[config.mk]
export PLATFORM = asap7
export DESIGN_NAME = uart_tx_arbiter
export DESIGN_NICKNAME = d
export VERILOG_FILES = /design/src/rtl/uart_pkg.sv /design/src/rtl/uart_tx_serializer.sv /design/src/rtl/uart_tx_arbiter.sv
export SDC_FILE = /design/constraint.sdc
export NUM_CORES = 1
export LEC_CHECK = 0
export BUFFER_PORTS_ARGS = -buffer_cell BUFx4_ASAP7_75t_R
export CAP_MARGIN = 20
export CORE_MARGIN = 2
export CORE_UTILIZATION = 40
export CORNER = TC
export DETAILED_ROUTE_END_ITERATION = 12
export SKIP_CTS_REPAIR_TIMING = 1
export SKIP_LAST_GASP = 1
export SYNTH_ARGS = -nofsm -noshare
export SYNTH_HDL_FRONTEND = slang
export SYNTH_HIERARCHICAL = 1
export SYNTH_MINIMUM_KEEP_SIZE = 0
export SYNTH_SLANG_ARGS = --single-unit
[constraint.sdc]
# times in ps, capacitances in fF
create_clock -name clock -period 490 [get_ports clock]
set_input_delay 98 -clock clock [delete_from_list [all_inputs] [get_ports clock]]
set_output_delay 98 -clock clock [all_outputs]
set_load 2 [all_outputs]
[src/rtl/uart_pkg.sv]
// Shared types and frame constants for the arbitrated UART transmitter.
package uart_pkg;

  typedef enum logic [1:0] {
    IDLE,
    SEND,
    HOLD
  } arb_state_e;

  localparam int   BITS_PER_FRAME = 10;
  localparam logic START_BIT      = 1'b0;
  localparam logic STOP_BIT       = 1'b1;

  // Frame bits in transmit order: bit 0 goes out first.
  function automatic logic [BITS_PER_FRAME-1:0] build_frame(input logic [7:0] data);
    return {STOP_BIT, data, START_BIT};
  endfunction

endpackage

[src/rtl/uart_tx_serializer.sv]
// 8N1 frame shifter: loads a byte, emits start/data/stop bits and flags the final stop-bit cycle.
module uart_tx_serializer
  import uart_pkg::*;
#(
  parameter int CLOCKS_PER_BIT = 8
) (
  input  logic       clock,
  input  logic       reset_n,
  input  logic       load,
  input  logic [7:0] data,
  output logic       ser_tx,
  output logic       busy,
  output logic       last_cycle
);

  localparam int              TW       = (CLOCKS_PER_BIT > 1) ? $clog2(CLOCKS_PER_BIT) : 1;
  localparam logic [TW-1:0]   TMR_LOAD = TW'(CLOCKS_PER_BIT - 1);
  localparam logic [3:0]      LAST_IDX = 4'(BITS_PER_FRAME - 1);

  logic [TW-1:0]               r_bit_tmr;
  logic [3:0]                  r_bit_idx;
  logic                        r_busy;
  logic                        r_ser;
  logic [BITS_PER_FRAME-2:0]   r_shift;
  logic [BITS_PER_FRAME-1:0]   w_frame;
  logic                        w_bit_end;

  assign w_frame    = build_frame(data);
  assign w_bit_end  = (r_bit_tmr == '0);
  assign last_cycle = r_busy && (r_bit_idx == LAST_IDX) && w_bit_end;
  assign ser_tx     = r_ser;
  assign busy       = r_busy;

  // A load in the last stop-bit cycle restarts the frame with no idle gap.
  always_ff @(posedge clock or negedge reset_n) begin
    if (!reset_n) begin
      r_bit_tmr <= '0;
      r_bit_idx <= '0;
      r_busy    <= 1'b0;
      r_ser     <= 1'b1;
    end else if (load) begin
      r_bit_tmr <= TMR_LOAD;
      r_bit_idx <= '0;
      r_busy    <= 1'b1;
      r_ser     <= w_frame[0];
    end else if (r_busy) begin
      if (w_bit_end) begin
        if (r_bit_idx == LAST_IDX) begin
          r_busy <= 1'b0;
          r_ser  <= STOP_BIT;
        end else begin
          r_bit_idx <= r_bit_idx + 4'd1;
          r_ser     <= r_shift[0];
          r_bit_tmr <= TMR_LOAD;
        end
      end else begin
        r_bit_tmr <= r_bit_tmr - TW'(1);
      end
    end
  end

  always_ff @(posedge clock) begin
    if (load) begin
      r_shift <= w_frame[BITS_PER_FRAME-1:1];
    end else if (r_busy && w_bit_end) begin
      r_shift <= r_shift >> 1;
    end
  end

endmodule

[src/rtl/uart_tx_arbiter.sv]
// Round-robin, packet-locked arbiter sharing one UART transmit line among NUM_REQ byte producers.
module uart_tx_arbiter
  import uart_pkg::*;
#(
  parameter int NUM_REQ        = 4,
  parameter int CLOCKS_PER_BIT = 8,
  parameter int HOLD_TIMEOUT   = 16
) (
  input  logic                 clock,
  input  logic                 reset_n,
  input  logic [NUM_REQ-1:0]   req_valid,
  input  logic [NUM_REQ*8-1:0] req_data,
  input  logic [NUM_REQ-1:0]   req_last,
  output logic [NUM_REQ-1:0]   req_ready,
  output logic [NUM_REQ-1:0]   grant,
  output logic                 busy,
  output logic                 ser_tx
);

  localparam int PW = (NUM_REQ > 1) ? $clog2(NUM_REQ) : 1;
  localparam int HW = $clog2(HOLD_TIMEOUT + 1);

  arb_state_e         r_state;
  logic [NUM_REQ-1:0] r_grant;
  logic [PW-1:0]      r_owner;
  logic [PW-1:0]      r_rr_ptr;
  logic               r_last;
  logic [HW-1:0]      r_hold_tmr;

  logic               w_win_found;
  logic [PW-1:0]      w_win_idx;
  logic [PW-1:0]      w_next_ptr;
  logic               w_owner_vld;
  logic               w_arb_en;
  logic               w_own_en;
  logic               w_last_cycle;
  logic               w_load;
  logic [PW-1:0]      w_sel;
  logic [7:0]         w_load_data;
  logic [NUM_REQ-1:0] w_ready;

  // Scan downward so the smallest offset from the pointer is the one that sticks.
  function automatic logic [PW:0] pick_winner(input logic [NUM_REQ-1:0] vld,
                                              input logic [PW-1:0] ptr);
    logic [PW:0] res;
    int          j;
    res = '0;
    for (int k = NUM_REQ - 1; k >= 0; k--) begin
      j = (int'(ptr) + k) % NUM_REQ;
      if (vld[j]) res = {1'b1, PW'(j)};
    end
    return res;
  endfunction

  assign {w_win_found, w_win_idx} = pick_winner(req_valid, r_rr_ptr);
  assign w_next_ptr  = (w_win_idx == PW'(NUM_REQ - 1)) ? '0 : w_win_idx + PW'(1);
  assign w_owner_vld = req_valid[r_owner];

  // Fresh arbitration in IDLE or after a packet's last byte; otherwise only the owner may continue.
  assign w_arb_en = (r_state == IDLE) || ((r_state == SEND) && w_last_cycle && r_last);
  assign w_own_en = (r_state == HOLD) || ((r_state == SEND) && w_last_cycle && !r_last);

  always_comb begin
    w_ready = '0;
    if (w_arb_en && w_win_found) begin
      w_ready[w_win_idx] = 1'b1;
    end else if (w_own_en && w_owner_vld) begin
      w_ready[r_owner] = 1'b1;
    end
  end

  assign req_ready   = w_ready & {NUM_REQ{reset_n}};
  assign w_load      = |req_ready;
  assign w_sel       = w_arb_en ? w_win_idx : r_owner;
  assign w_load_data = req_data[{w_sel, 3'b000} +: 8];
  assign grant       = r_grant;

  uart_tx_serializer #(
    .CLOCKS_PER_BIT(CLOCKS_PER_BIT)
  ) u_ser (
    .clock     (clock),
    .reset_n   (reset_n),
    .load      (w_load),
    .data      (w_load_data),
    .ser_tx    (ser_tx),
    .busy      (busy),
    .last_cycle(w_last_cycle)
  );

  always_ff @(posedge clock or negedge reset_n) begin
    if (!reset_n) begin
      r_state    <= IDLE;
      r_grant    <= '0;
      r_owner    <= '0;
      r_rr_ptr   <= '0;
      r_last     <= 1'b0;
      r_hold_tmr <= '0;
    end else if (w_arb_en && w_win_found) begin
      r_grant  <= NUM_REQ'(1) << w_win_idx;
      r_owner  <= w_win_idx;
      r_last   <= req_last[w_win_idx];
      r_rr_ptr <= w_next_ptr;
      r_state  <= SEND;
    end else begin
      case (r_state)
        IDLE: ;
        SEND: begin
          if (w_last_cycle) begin
            if (r_last) begin
              r_grant <= '0;
              r_state <= IDLE;
            end else if (w_owner_vld) begin
              r_last <= req_last[r_owner];
            end else begin
              r_state    <= HOLD;
              r_hold_tmr <= '0;
            end
          end
        end
        HOLD: begin
          // Owner returning in the expiry cycle still wins.
          if (w_owner_vld) begin
            r_last     <= req_last[r_owner];
            r_state    <= SEND;
            r_hold_tmr <= '0;
          end else if (r_hold_tmr == HW'(HOLD_TIMEOUT - 1)) begin
            r_grant    <= '0;
            r_state    <= IDLE;
            r_hold_tmr <= '0;
          end else begin
            r_hold_tmr <= r_hold_tmr + HW'(1);
          end
        end
        default: r_state <= IDLE;
      endcase
    end
  end

endmodule

# Word-level counts from Yosys, hierarchy flattened
# Index checks and enable logic that the tools add are counted.
# Widths: inputs -> output; s select.
# word_totals
register_bits,34
output_inout_bits,10
elab_cells,155
# op_classes
n_addsub,7
order_cmp,8
n_eq_ne,18
n_shift,2
mux,72
n_bitwise,5
reduce_logical,31
# op_table
cell,n
$mux 4,11
$shiftx 32x6->8,1
$mux 1,25
$mux 5,5
$mux 3,8
$mux 2,8
$mux 8,2
$ne 3x2->1 const B,5
$bmux 1 s2,7
$lt 3x4->1 const B,3
$logic_and 1x1->1,10
$pmux 5 s2,1
$reduce_and 5->1,2
$lt 2x3->1 const B,3
$pmux 4 s2,1
$reduce_bool 2->1,4
$ne 2x2->1 const B,3
$pmux 2 s3,1
$reduce_and 3->1,2
$reduce_or 2->1,3
$add 5x1->5 const B,1
$eq 5x4->1 const B,1
$add 2x1->2 const B,2
$add 2x2->2 const B,2
24 further kinds,32

# Longest topological paths before layout
# Gate-level depths: netlist (run 1).
# logic_depth
ltp_word,19
mapped_depth,10
mapped_depth_nobuf,9

# Cells and area by module
# The synthesis (run 1) kept the hierarchy.
# by_module_without_submodules
mod,n_inst,cells_each,area_per_inst_um2
uart_tx_arbiter,1,187,23.561
uart_tx_serializer,1,89,13.107

# Least setup slack after synthesis (run 1)
# Ideal clock, no wire load.
# synth_timing
kind,reg-to-output
startpoint,register u_ser.r_bit_idx[0]
endpoint,output req_ready[2]
arrival_time_ps,306.6
t_required_ps,392.0
path_slack_ps,85.4
stages_incl_launch_ff,8
path_cell_list,DFFASRHQNx1 > INVx1 > AND4x2 > AND3x1 > AO21x2 > AND2x2 > AO33x2 > AND2x2
# synth_between
elab_chain_len,10
elab_cells_between_ends,13
# synth_rtl
item,line_no,text
"start, declared",uart_tx_serializer.sv:21,logic [3:0] r_bit_idx;
"start signal, assigned",uart_tx_serializer.sv:52,r_bit_idx <= r_bit_idx + 4'd1;
$eq 4x4->1 *,uart_tx_serializer.sv:30,assign last_cycle = r_busy && (r_bit_idx == LAST_IDX) && w_bit_end;
$logic_and 1x1->1 * (2 in series),uart_tx_serializer.sv:30,
via w_last_cycle,uart_tx_arbiter.sv:36,logic w_last_cycle;
$logic_and 1x1->1 *,"uart_tx_arbiter.sv:60, uart_tx_arbiter.sv:61",
$logic_and 1x1->1,uart_tx_arbiter.sv:61,assign w_own_en = (r_state == HOLD) || ((r_state == SEND) && w_last_cycle && !r_last);
$logic_or 1x1->1,uart_tx_arbiter.sv:61,
$logic_and 1x1->1,uart_tx_arbiter.sv:67,end else if (w_own_en && w_owner_vld) begin
$mux 4,uart_tx_arbiter.sv:67,
$mux 4 *,uart_tx_arbiter.sv:65,if (w_arb_en && w_win_found) begin
$and 4x4->4 *,uart_tx_arbiter.sv:72,assign req_ready = w_ready & {NUM_REQ{reset_n}};
"end, declared",uart_tx_arbiter.sv:14,"output logic [NUM_REQ-1:0] req_ready,"
# Mark *: on every way through the listed nets, which the timed path passes. The rest lies on a longest branch.

# Final worst setup path (run 1)
# layout_timing
startpoint,register u_ser.r_bit_idx[0]
endpoint,output req_ready[0]
# Same word-level chain as after synthesis.

==> results of run 1 <==
## Yosys cell counts, drive strengths merged, types with 3 or more instances
library cell	n	area, um2
AOI21	3	0.350
OAI21	9	1.05
AND3	20	1.88
DFFASRHQN	25	9.48
AND4	3	0.321
AO211	8	1.87
DFFHQN	9	2.62
OA211	22	2.57
NOR2	7	0.612
OA21	21	2.14
AND2	8	0.700
INV	32	1.43
AO32	7	0.816
AO21	33	2.92
NAND2	16	1.52
OR3	8	0.700
AOI211	7	1.22
OAI22	5	0.729
BUF	16	1.50
## worst min path at each step
stage | start | to | slack, ps | cells past startpoint
after floorplan | grant[0] | grant[0] | 56 | 1
after global placement | grant[1] | grant[1] | 58 | 1
after detailed placement | grant[3] | grant[3] | 57 | 1
after CTS | reset_n | r_hold_tmr[1] | 52 | 1
after global routing | reset_n | u_ser/r_bit_idx[3] | 50 | 1
final | reset_n | u_ser/r_bit_idx[3] | 50 | 1
## critical path: stages, from the launching register on
cell and delay [ps]:
DFFASRHQNx1 77, INVx2 19, AND4x2 41, AND3x4 35, AOI21x1 13, OR3x2 47, NOR2x1 19, AO32x1 28
AND2x2 21, BUFx4 25
## cell type report
class / instances / share of cell area [%]
Clock buffer: 8 / 1.68
Inverter: 32 / 3.20
Multi-Input combinational cell: 192 / 48.0
Sequential cell: 34 / 26.8
Tap cell: 68 / 4.39
Tie cell: 25 / 2.42
Timing Repair Buffer: 61 / 13.5
## flip-flops by register name, summed over array words and instances (netlist names)
| signal | count |
|---|---|
| r_owner | 2 |
| u_ser/ser_tx | 1 |
| r_rr_ptr | 2 |
| r_hold_tmr | 5 |
| u_ser/r_bit_idx | 4 |
| r_last | 1 |
| u_ser/busy | 1 |
| u_ser/r_shift | 9 |
| grant | 4 |
| u_ser/r_bit_tmr | 3 |
| r_state | 2 |
## cell usage in the layout (no fill, tap or decap), types with 2 or more instances in the layout
cell and n:
AO32x1 7, AO21x2 2, OR2x2 2, OAI21x1 9, AOI21x1 3, DFFHQNx1 9
NOR2x1 7, BUFx2 6, BUFx3 10, OA21x2 21, DFFASRHQNx1 25, AO211x2 8
AOI211x1 7, INVx1 30, AND3x4 2, TIEHIx1 25, BUFx4 51, NAND2x1 14
XNOR2x2 2, OR3x1 7, AO221x1 2, AND3x1 17, AOI221x1 2, OAI22x1 5
AND4x1 2, AO21x1 31, OA211x2 22, AND2x2 8, NAND2x2 2
## metal layers
layer | share of wire, % | vias to the layer above | routed length (um) | global-route usage [%]
M2 | 39 | 1618 | 322 | 12.1
M4 | 10 | 45 | 84 | 3.26
M6 | 0 | 0 | 0 | 0
M7 | 0 | - | 0 | 0
M5 | 6.7 | 2 | 55 | 2.40
M3 | 44 | 125 | 358 | 9.18
M1 | - | 1137 | - | -
## metrics by stage
step           power (W)  setup slack, ps  TNS [ps]  hold slack, ps
3_3_place_gp    0.000472             50.5         0            58.2
3_5_place_dp    0.000473             43.3         0            57.4
5_1_grt         0.000557             1.55         0            49.7
4_1_cts         0.000524            -20.5     -76.8            52.0
6_report        0.000534             15.0         0            49.9
2_1_floorplan   0.000438             85.4         0            55.7
## kinds of logic (layout without fill, tap and decap cells)
group / after synthesis / in the layout / share of synthesized area, %
AO/OA/AOI/OAI: 123 / 123 / 40.8
XOR/XNOR: 2 / 2 / 0.875
buffers and inverters: 48 / 101 / 7.99
flip-flops: 34 / 34 / 33.0
other: 2 / 25 / 0.239
AND/OR/NAND/NOR: 67 / 67 / 17.1
## where the power goes
part	switching (W)	internal (W)	leakage, nW
clock network	0.0000283	0.0000246	0.853
registers	0.0000334	0.000123	6.17
logic	0.000156	0.000168	27.0
total	0.000218	0.000315	34.0
==> metrics.md, run 1 <==
| Metric | Value |
|---|---|
| Minimum clock period | 475 ps |
| IO Pins | 52 |
| Num Clock Sinks | 34 |
| Filler cell count in the final layout | 480 |
| CP endpoint | req_ready[0] |
| First-pass DRT Iterations | 3 |
| Vias | just under 3000 |
| Mean routed wirelength per cell | 1.95 um |
| Core Footprint | between 80 and 90 um2 |
| Synthesis Warnings | 33 |
| Slew Limit Fails | 0 |
| Port buffer count | ~50 |
| Crit Reg-Reg Endpoint | u_ser/r_shift[0] |
| Setup crit end kind | output pin |
| Run status | complete, no violations |
| Worst Path Arrival | 377 ps |
| Final setup viols | 0 |
| Worst Path Max Fanout | 6 |
| Total GRT Usage | 5.44% |
| Die height | 13.6 um |
| Crit path launch type | flop |
| Mapped Area | 36.7 um2 |
| Critical path startpoint | u_ser/r_bit_idx[0] |
| Critical Path RT | 392 ps |
| Remaining antenna violation count | 0 |
| Reg2reg path depth | 9 |
| Main synth FF type | DFFASRHQNx1 |
| DRT iter0 DRCs | slightly above 100 |
| Via density | 6.97 |
| Cts bufs inserted | 5 |
| CTS tree | built |
| Finished Layout Cells | 420 |
| Register area share after synthesis | 33.0% |
| Clock transition at path regs | 35 ps |
| Hold Violations, Final | 0 |
| Hold Path Class | input port to asynchronous set/reset pin |
| Number of cells produced by synthesis | around 280 |
| Setup Skew | 5.92 ps |
| Post-DP HPWL | 621 um |
| Final WL | ~800 um |
| Multi-input logic area | 21.7 um2 |
| Rel. slew slack | 59.0% |
| Placed Cells | 405 |
| DRC | 0 |
| Die X | 13.6 um |
| RR Startpoint | u_ser/r_bit_idx[0] |
| Syn avg cell area | approximately 0.13 um2 |
| Clock buffer depth | 2 |
| Largest net degree at the start of global routing | 31 |
| Clock Latency Late Sink | 53 ps |
| RePlAce Congestion | roughly 0.56 |
| Final worst-path cycle share | 96.9% |
| Leak | 34.0 nW |
| Crit Path Class | flop to output pin |
| Pwr dens | ~12000 nW/um2 |
| Post-synthesis register bit count | 34 |
| Worst VDD drop | 2.54 mV |
| DIE AREA | between 150 and 200 um2 |
| Final #Nets | 393 |
| Vias in the first global route | ~2700 |
| Root buffer cell | BUFx2 |
| Post-synth cell types | 40 |
| Max frequency | 2110 MHz |
| Register area | 12.1 um2 |
| Antenna cells | 0 |
| Share of cells above drive strength 1 | between 40% and 50% |
| Design Area, Final | around 45 um2 |
| Asr flop ratio synth | 73.5% |
| First-pass GRT wire length | between 1 and 1.5 mm |
| # Max-Cap Violations | 0 |
| Final core occ | about half |
| Initial Utilization | around 42% |
| Worst-Margin Slew | 131 ps |
| Instance area after placement | 43.6 um2 |
| RSZ-0062 raised after global routing | false |
| GRT Residual Overflow | 0 |
| Core Rows | 34 |
| R2R Setup Slk | about 86 ps |
| Htree depth | 2 |
| Synth-to-layout area growth | 23.1% |
Power figures use the tool's default switching activity.
==> inputs of run 2 (changes only) <==
CTS_CLUSTER_SIZE = 12   (was default)
REMOVE_ABC_BUFFERS = 1   (was default)
==> run 2 against run 1 <==
Net effect:
- sequential power about the same
- maximum frequency decreased by 1.1%
- largest cell class unchanged
- final area increased by 0.71%
- critical path depth decreased by 2
==> metrics.md, run 2 (same netlist as run 1, synthesis figures left out) <==
| Metric | Value |
|---|---|
| Multi-input logic area | 21.7 um2 (unchanged) |
| Final worst-path cycle share | 98.0% (was 96.9%) |
| Most frequent cells in the layout | BUFx4 (51), AO21x1 (31), INVx1 (30) (unchanged) |
| Largest register FFs | 9 (unchanged) |
| Root buffer cell | BUFx2 (unchanged) |
| DIE AREA | 184 um2 (unchanged) |
| Hold Violations, Final | 0 (unchanged) |
| Register area | 12.1 um2 (unchanged) |
| Largest registers | u_ser/r_shift: 9 flops, r_hold_tmr: 5 flops (unchanged) |
| Crit Path Class | flop to output pin (unchanged) |
| Clock transition at path regs | 32 ps (was 35 ps) |
| Port buffer count | 51 (unchanged) |
| Core Footprint | 87.2 um2 (unchanged) |
| Final WL | 820 um (was 821 um) |
| Num Clock Sinks | 34 (unchanged) |
| Setup Skew | 4.76 ps (was 5.92 ps) |
| Total GRT Usage | 5.40% (was 5.44%) |
| Htree depth | 2 (unchanged) |
| Core Rows | 34 (unchanged) |
| Worst-Margin Slew | 129 ps (was 131 ps) |
| M4 wire len | 80 um (was 84 um) |
| Max frequency | 2080 MHz (was 2110 MHz) |
| Die height | 13.6 um (unchanged) |
| Synth-to-layout area growth | 24.0% (was 23.1%) |
| CP Cell Sequence | AND3x4 -> AND3x4 -> AO21x2 -> AND2x2 -> AO33x2 -> AND2x2 -> BUFx4 (was INVx2 -> AND4x2 -> AND3x4 -> AOI21x1 -> OR3x2 -> NOR2x1 -> AO32x1 -> AND2x2 -> BUFx4) |
| Slew Limit Fails | 0 (unchanged) |
| Via density | 6.85 (was 6.97) |
| Mean routed wirelength per cell | 1.94 um (was 1.95 um) |
| Top reg by flops | u_ser/r_shift (unchanged) |
| Most common cell after layout, fill and taps aside | BUFx4 (unchanged) |
| Worst stage delay on the critical path | 78 ps (was 77 ps) |
| Final #Nets | 396 (was 393) |
| Die X | 13.6 um (unchanged) |
| Worst Path Max Fanout | 11 (was 6) |
| Buf/Inv on CP | 1 (was 2) |
| Post-DP HPWL | 626 um (was 621 um) |
| CTS tree | built (unchanged) |
| First-pass DRT Iterations | 3 (unchanged) |
| CP delay by family, top | simple AND/OR/NAND/NOR gates (unchanged) |
| Clock buffer depth | 2 (unchanged) |
| DRC | 0 (unchanged) |
| Antenna cells | 0 (unchanged) |
| Dpl ws | 44.1 ps (was 43.3 ps) |
| Vias | 2896 (was 2927) |
| Rel. slew slack | 59.8% (was 59.0%) |
| Critical Path RT | 392 ps (about the same) |
| Clock Latency Late Sink | 52 ps (was 53 ps) |
| Worst setup margin | 9.75 ps (was 15.0 ps) |
| GRT Residual Overflow | 0 (unchanged) |
| Leak | 34.5 nW (was 34.0 nW) |
| RSZ-0062 raised after global routing | false (unchanged) |
| Hold Path Class | input port to asynchronous set/reset pin (unchanged) |
| Vias in the first global route | 2678 (was 2712) |
| Minimum clock period | 480 ps (was 475 ps) |
| Share of cells above drive strength 1 | 42.0% (was 41.5%) |
| # Max-Cap Violations | 0 (unchanged) |
| DRT iter0 DRCs | 84 (was 101) |
| Cts bufs inserted | 5 (unchanged) |
| Filler cell count in the final layout | 500 (was 480) |
| Final hold slack | 46.6 ps (was 49.9 ps) |
| Setup crit end kind | output pin (unchanged) |
| Crit path launch type | flop (unchanged) |
| First-pass GRT wire length | 1.32 mm (about the same) |
| RePlAce Congestion | 0.544 (was 0.556) |
| Pwr dens | 11900 nW/um2 (was 11800 nW/um2) |
| M2 wire length | 336 um (was 322 um) |
| Final setup viols | 0 (unchanged) |
| Crit-path slowest cell | DFFASRHQNx1 (unchanged) |
| Remaining antenna violation count | 0 (unchanged) |
| Worst Path Arrival | 382 ps (was 377 ps) |
| Largest net degree at the start of global routing | 31 (unchanged) |
| M3 wire len | 367 um (was 358 um) |
| Run status | complete, no violations (unchanged) |
| Setup_tns | 0 ps (unchanged) |
| Worst VDD drop | 2.63 mV (was 2.54 mV) |
| Initial Utilization | 42.0% (unchanged) |
| IO Pins | 52 (unchanged) |
[run 2: cell count changes in the layout (fill, tap and decap cells not counted)]
cell,delta
BUFx3,+3
BUFx4f,-1
BUFx8,+1
[run 2: path summary, 6_finish.rpt]
path	to	startpoint	slack, ps	cells after the start
max	req_ready[2]	u_ser/r_bit_tmr[1]	10	7
min	r_rr_ptr[0]	reset_n	47	1
max reg2reg	u_ser/r_shift[6]	u_ser/r_bit_tmr[1]	93	8
min reg2reg	u_ser/ser_tx	u_ser/r_shift[0]	56	1
max in group asynchronous	u_ser/ser_tx	reset_n	386	1
min in group clock	u_ser/ser_tx	u_ser/r_shift[0]	56	1
[run 2: area by class of cell]
cell class / count / share of cell area, %
Tie cell: 25 / 2.41
Tap cell: 68 / 4.36
Multi-Input combinational cell: 192 / 47.7
Sequential cell: 34 / 26.6
Inverter: 32 / 3.18
Timing Repair Buffer: 64 / 14.0
Clock buffer: 8 / 1.80
[run 2: per-layer routing]
layer  vias to the layer above  share of wire (%)  GRT usage (%)
M2                        1602                 41           12.7
M7                           -                  0              0
M6                           0                  0              0
M5                           0                4.4           1.65
M1                        1143                  -              -
M3                         122                 45           9.43
M4                          29                9.8           2.85
[run 2: power breakdown]
group | switching [W] | total (W) | internal, W
combinational | 0.000158 | 0.000329 | 0.000171
sequential | 0.0000328 | 0.000156 | 0.000123
clock | 0.0000276 | 0.0000552 | 0.0000277
[run 2: stage by stage]
stage	power (W)	cells	util, %	cell area [um2]
2_1_floorplan	0.000414	283	-	36.2
4_1_cts	0.000529	415	51.1	44.6
5_1_grt	0.000565	423	52.1	45.5
6_report	0.000540	423	52.1	45.5
3_5_place_dp	0.000474	407	50.2	43.8
3_3_place_gp	0.000474	407	50.2	43.8
==> inputs of run 3 (changes only) <==
GPL_TIMING_DRIVEN = 0   (was default)
==> run 3 against run 2 <==
Net effect:
- first-iteration DRC count up 30%
- critical path type unchanged
- setup slack better by 1.3 ps
- critical path depth unchanged
- clock power up 50%
- die area unchanged
- clock skew up 2.0 ps
- sequential share of layout area down 0.30 points
==> metrics.md, run 3 (same netlist as run 1, synthesis figures left out) <==
| Metric | Value |
|---|---|
| Run status | complete, no violations (unchanged) |
| DRC | 0 (unchanged) |
| Crit Path Class | flop to output pin (unchanged) |
| Minimum clock period | 479 ps (was 480 ps) |
| Clock Power Share | 14.6% (was 10.2%) |
| Setup Skew | 6.72 ps (was 4.76 ps) |
| Largest registers | u_ser/r_shift: 9 flops, r_hold_tmr: 5 flops (unchanged) |
| Top reg by flops | u_ser/r_shift (unchanged) |
| Die X | 13.6 um (unchanged) |
| Cts bufs inserted | 5 (unchanged) |
| Hold Violations, Final | 0 (unchanged) |
| First-pass DRT Iterations | 4 (was 3) |
| CTS tree | built (unchanged) |
| RePlAce Congestion | 0.544 (about the same) |
| Most common cell after layout, fill and taps aside | BUFx4 (unchanged) |
| Clock buffer depth | 2 (unchanged) |
| Share of cells above drive strength 1 | 41.2% (was 42.0%) |
| Setup crit end kind | output pin (unchanged) |
| Largest net degree at the start of global routing | 31 (unchanged) |
| Critical Path RT | 392 ps (about the same) |
| Worst VDD drop | 2.99 mV (was 2.63 mV) |
| Leak | 35.3 nW (was 34.5 nW) |
| Total GRT Usage | 5.32% (was 5.40%) |
| Slew Limit Fails | 0 (unchanged) |
| Vias in the first global route | 2638 (was 2678) |
| GRT Residual Overflow | 0 (unchanged) |
| Crit-path slowest cell | DFFASRHQNx1 (unchanged) |
| Die height | 13.6 um (unchanged) |
| Antenna cells | 0 (unchanged) |
| Worst stage delay on the critical path | 83 ps (was 78 ps) |
| CP Cell Sequence | AND3x4 -> AND3x4 -> AO21x2 -> AND2x4 -> AO33x2 -> AND2x2 -> BUFx4 (was AND3x4 -> AND3x4 -> AO21x2 -> AND2x2 -> AO33x2 -> AND2x2 -> BUFx4) |
| Vias | 2919 (was 2896) |
| Synth-to-layout area growth | 25.4% (was 24.0%) |
| Final WL | 829 um (was 820 um) |
| Root buffer cell | BUFx2 (unchanged) |
| Remaining antenna violation count | 0 (unchanged) |
| Crit path launch type | flop (unchanged) |
| Mean routed wirelength per cell | 1.96 um (was 1.94 um) |
| First-pass GRT wire length | 1.29 mm (was 1.32 mm) |
| DRT iter0 DRCs | 109 (was 84) |
| IO Pins | 52 (unchanged) |
| Final #Nets | 395 (was 396) |
| DIE AREA | 184 um2 (unchanged) |
| Rel. slew slack | 59.5% (was 59.8%) |
| Final worst-path cycle share | 97.7% (was 98.0%) |
| Num Clock Sinks | 34 (unchanged) |
| Via density | 6.92 (was 6.85) |
| Combinational share of power | 58.0% (was 60.9%) |
| Pwr dens | 12300 nW/um2 (was 11900 nW/um2) |
| Clock Latency Late Sink | 55 ps (was 52 ps) |
| Initial Utilization | 42.0% (unchanged) |
| Core Footprint | 87.2 um2 (unchanged) |
| Setup_tns | 0 ps (unchanged) |
| Dpl ws | 23.3 ps (was 44.1 ps) |
| Post-DP HPWL | 601 um (was 626 um) |
| Worst Path Max Fanout | 8 (was 11) |
| Worst setup margin | 11.1 ps (was 9.75 ps) |
| Most frequent cells in the layout | BUFx4 (51), INVx1 (31), AO21x1 (31) (was BUFx4 (51), AO21x1 (31), INVx1 (30)) |
| # Max-Cap Violations | 0 (unchanged) |
| Flop pwr share | 27.3% (was 28.8%) |
| Htree depth | 2 (unchanged) |
| Worst Path Arrival | 381 ps (was 382 ps) |
| Reg2reg path depth | 9 (was 8) |
| Core Rows | 34 (unchanged) |
| Hold Path Class | input port to asynchronous set/reset pin (unchanged) |
| Final core occ | 52.7% (was 52.1%) |
| Port buffer count | 51 (unchanged) |
| Sw Pwr | 0.000221 W (was 0.000218 W) |
| Int Pwr | 0.000345 W (was 0.000322 W) |
| Clock transition at path regs | 40 ps (was 32 ps) |
| Most used cell, CP | AND3x4 |
| Largest register FFs | 9 (unchanged) |
| Worst-Margin Slew | 129 ps (about the same) |
| Max frequency | 2090 MHz (was 2080 MHz) |
| Switching Share | 39.0% (was 40.4%) |
| Final setup viols | 0 (unchanged) |
[run 3: cell types whose count changed in the layout (fill, tap and decap cells not counted)]
cell	delta
BUFx24	+2
BUFx3	-2
AND2x2	-1
AND2x4	+1
BUFx10	-1
BUFx2	-1
BUFx8	-1
INVx1	+1
INVx2	-1
INVx3	+1
OAI22x1	+1
[run 3: final timing paths]
path | startpoint | end | slack (ps)
worst max-delay path | u_ser/r_bit_tmr[2] | req_ready[2] | 11
worst min-delay path | reset_n | r_rr_ptr[1] | 45
worst max register to register | u_ser/r_bit_idx[0] | u_ser/r_shift[7] | 71
worst min register to register | grant[2] | grant[2] | 56
max in group asynchronous | reset_n | u_ser/ser_tx | 392
min in group clock | grant[2] | grant[2] | 56
[run 3: worst max-delay path, delay by kind of cell, from the launching register on]
kind	cells	cell delay (ps)
compound gates	2	79
buf+inv	1	27
flops	1	83
simple gates	4	132
[run 3: layout make-up]
type	count	area, um2
inverter	32	1.43
tie	25	1.09
tap	68	1.98
multi-input combinational	193	21.9
timing repair buffer	62	6.17
clock inverter	1	0.0729
sequential	34	12.1
fill	474	41.3
clock buffer	7	1.24
[run 3: metal layers]
| metal | share of wire, % | GRT usage, % | vias to the layer above | wire, um |
|---|---|---|---|---|
| M7 | 0 | 0 | - | 0 |
| M6 | 0 | 0 | 0 | 0 |
| M5 | 4.9 | 1.96 | 2 | 41 |
| M4 | 11 | 3.20 | 32 | 95 |
| M3 | 45 | 9.28 | 151 | 375 |
| M2 | 38 | 11.9 | 1590 | 317 |
| M1 | - | - | 1144 | - |
[run 3: stage by stage]
stage	instance area (um2)	hold slack, ps	power (W)	cells
global placement	43.4	57.8	0.000465	402
floorplan	36.2	55.7	0.000414	283
CTS	44.7	48.8	0.000549	410
global route	46.0	45.6	0.000591	422
finish	46.0	45.2	0.000566	422
detailed placement	43.4	57.3	0.000467	402
[run 3: power groups by stage]
| stage | Sequential [W] | Clock (W) | Combinational, W |
|---|---|---|---|
| finish | 0.000155 | 0.0000827 | 0.000328 |
| global placement | 0.000160 | 0 | 0.000305 |
| detailed placement | 0.000161 | 0 | 0.000307 |
| floorplan | 0.000155 | 0 | 0.000258 |
| global route | 0.000157 | 0.0000868 | 0.000346 |
| CTS | 0.000157 | 0.0000837 | 0.000308 |
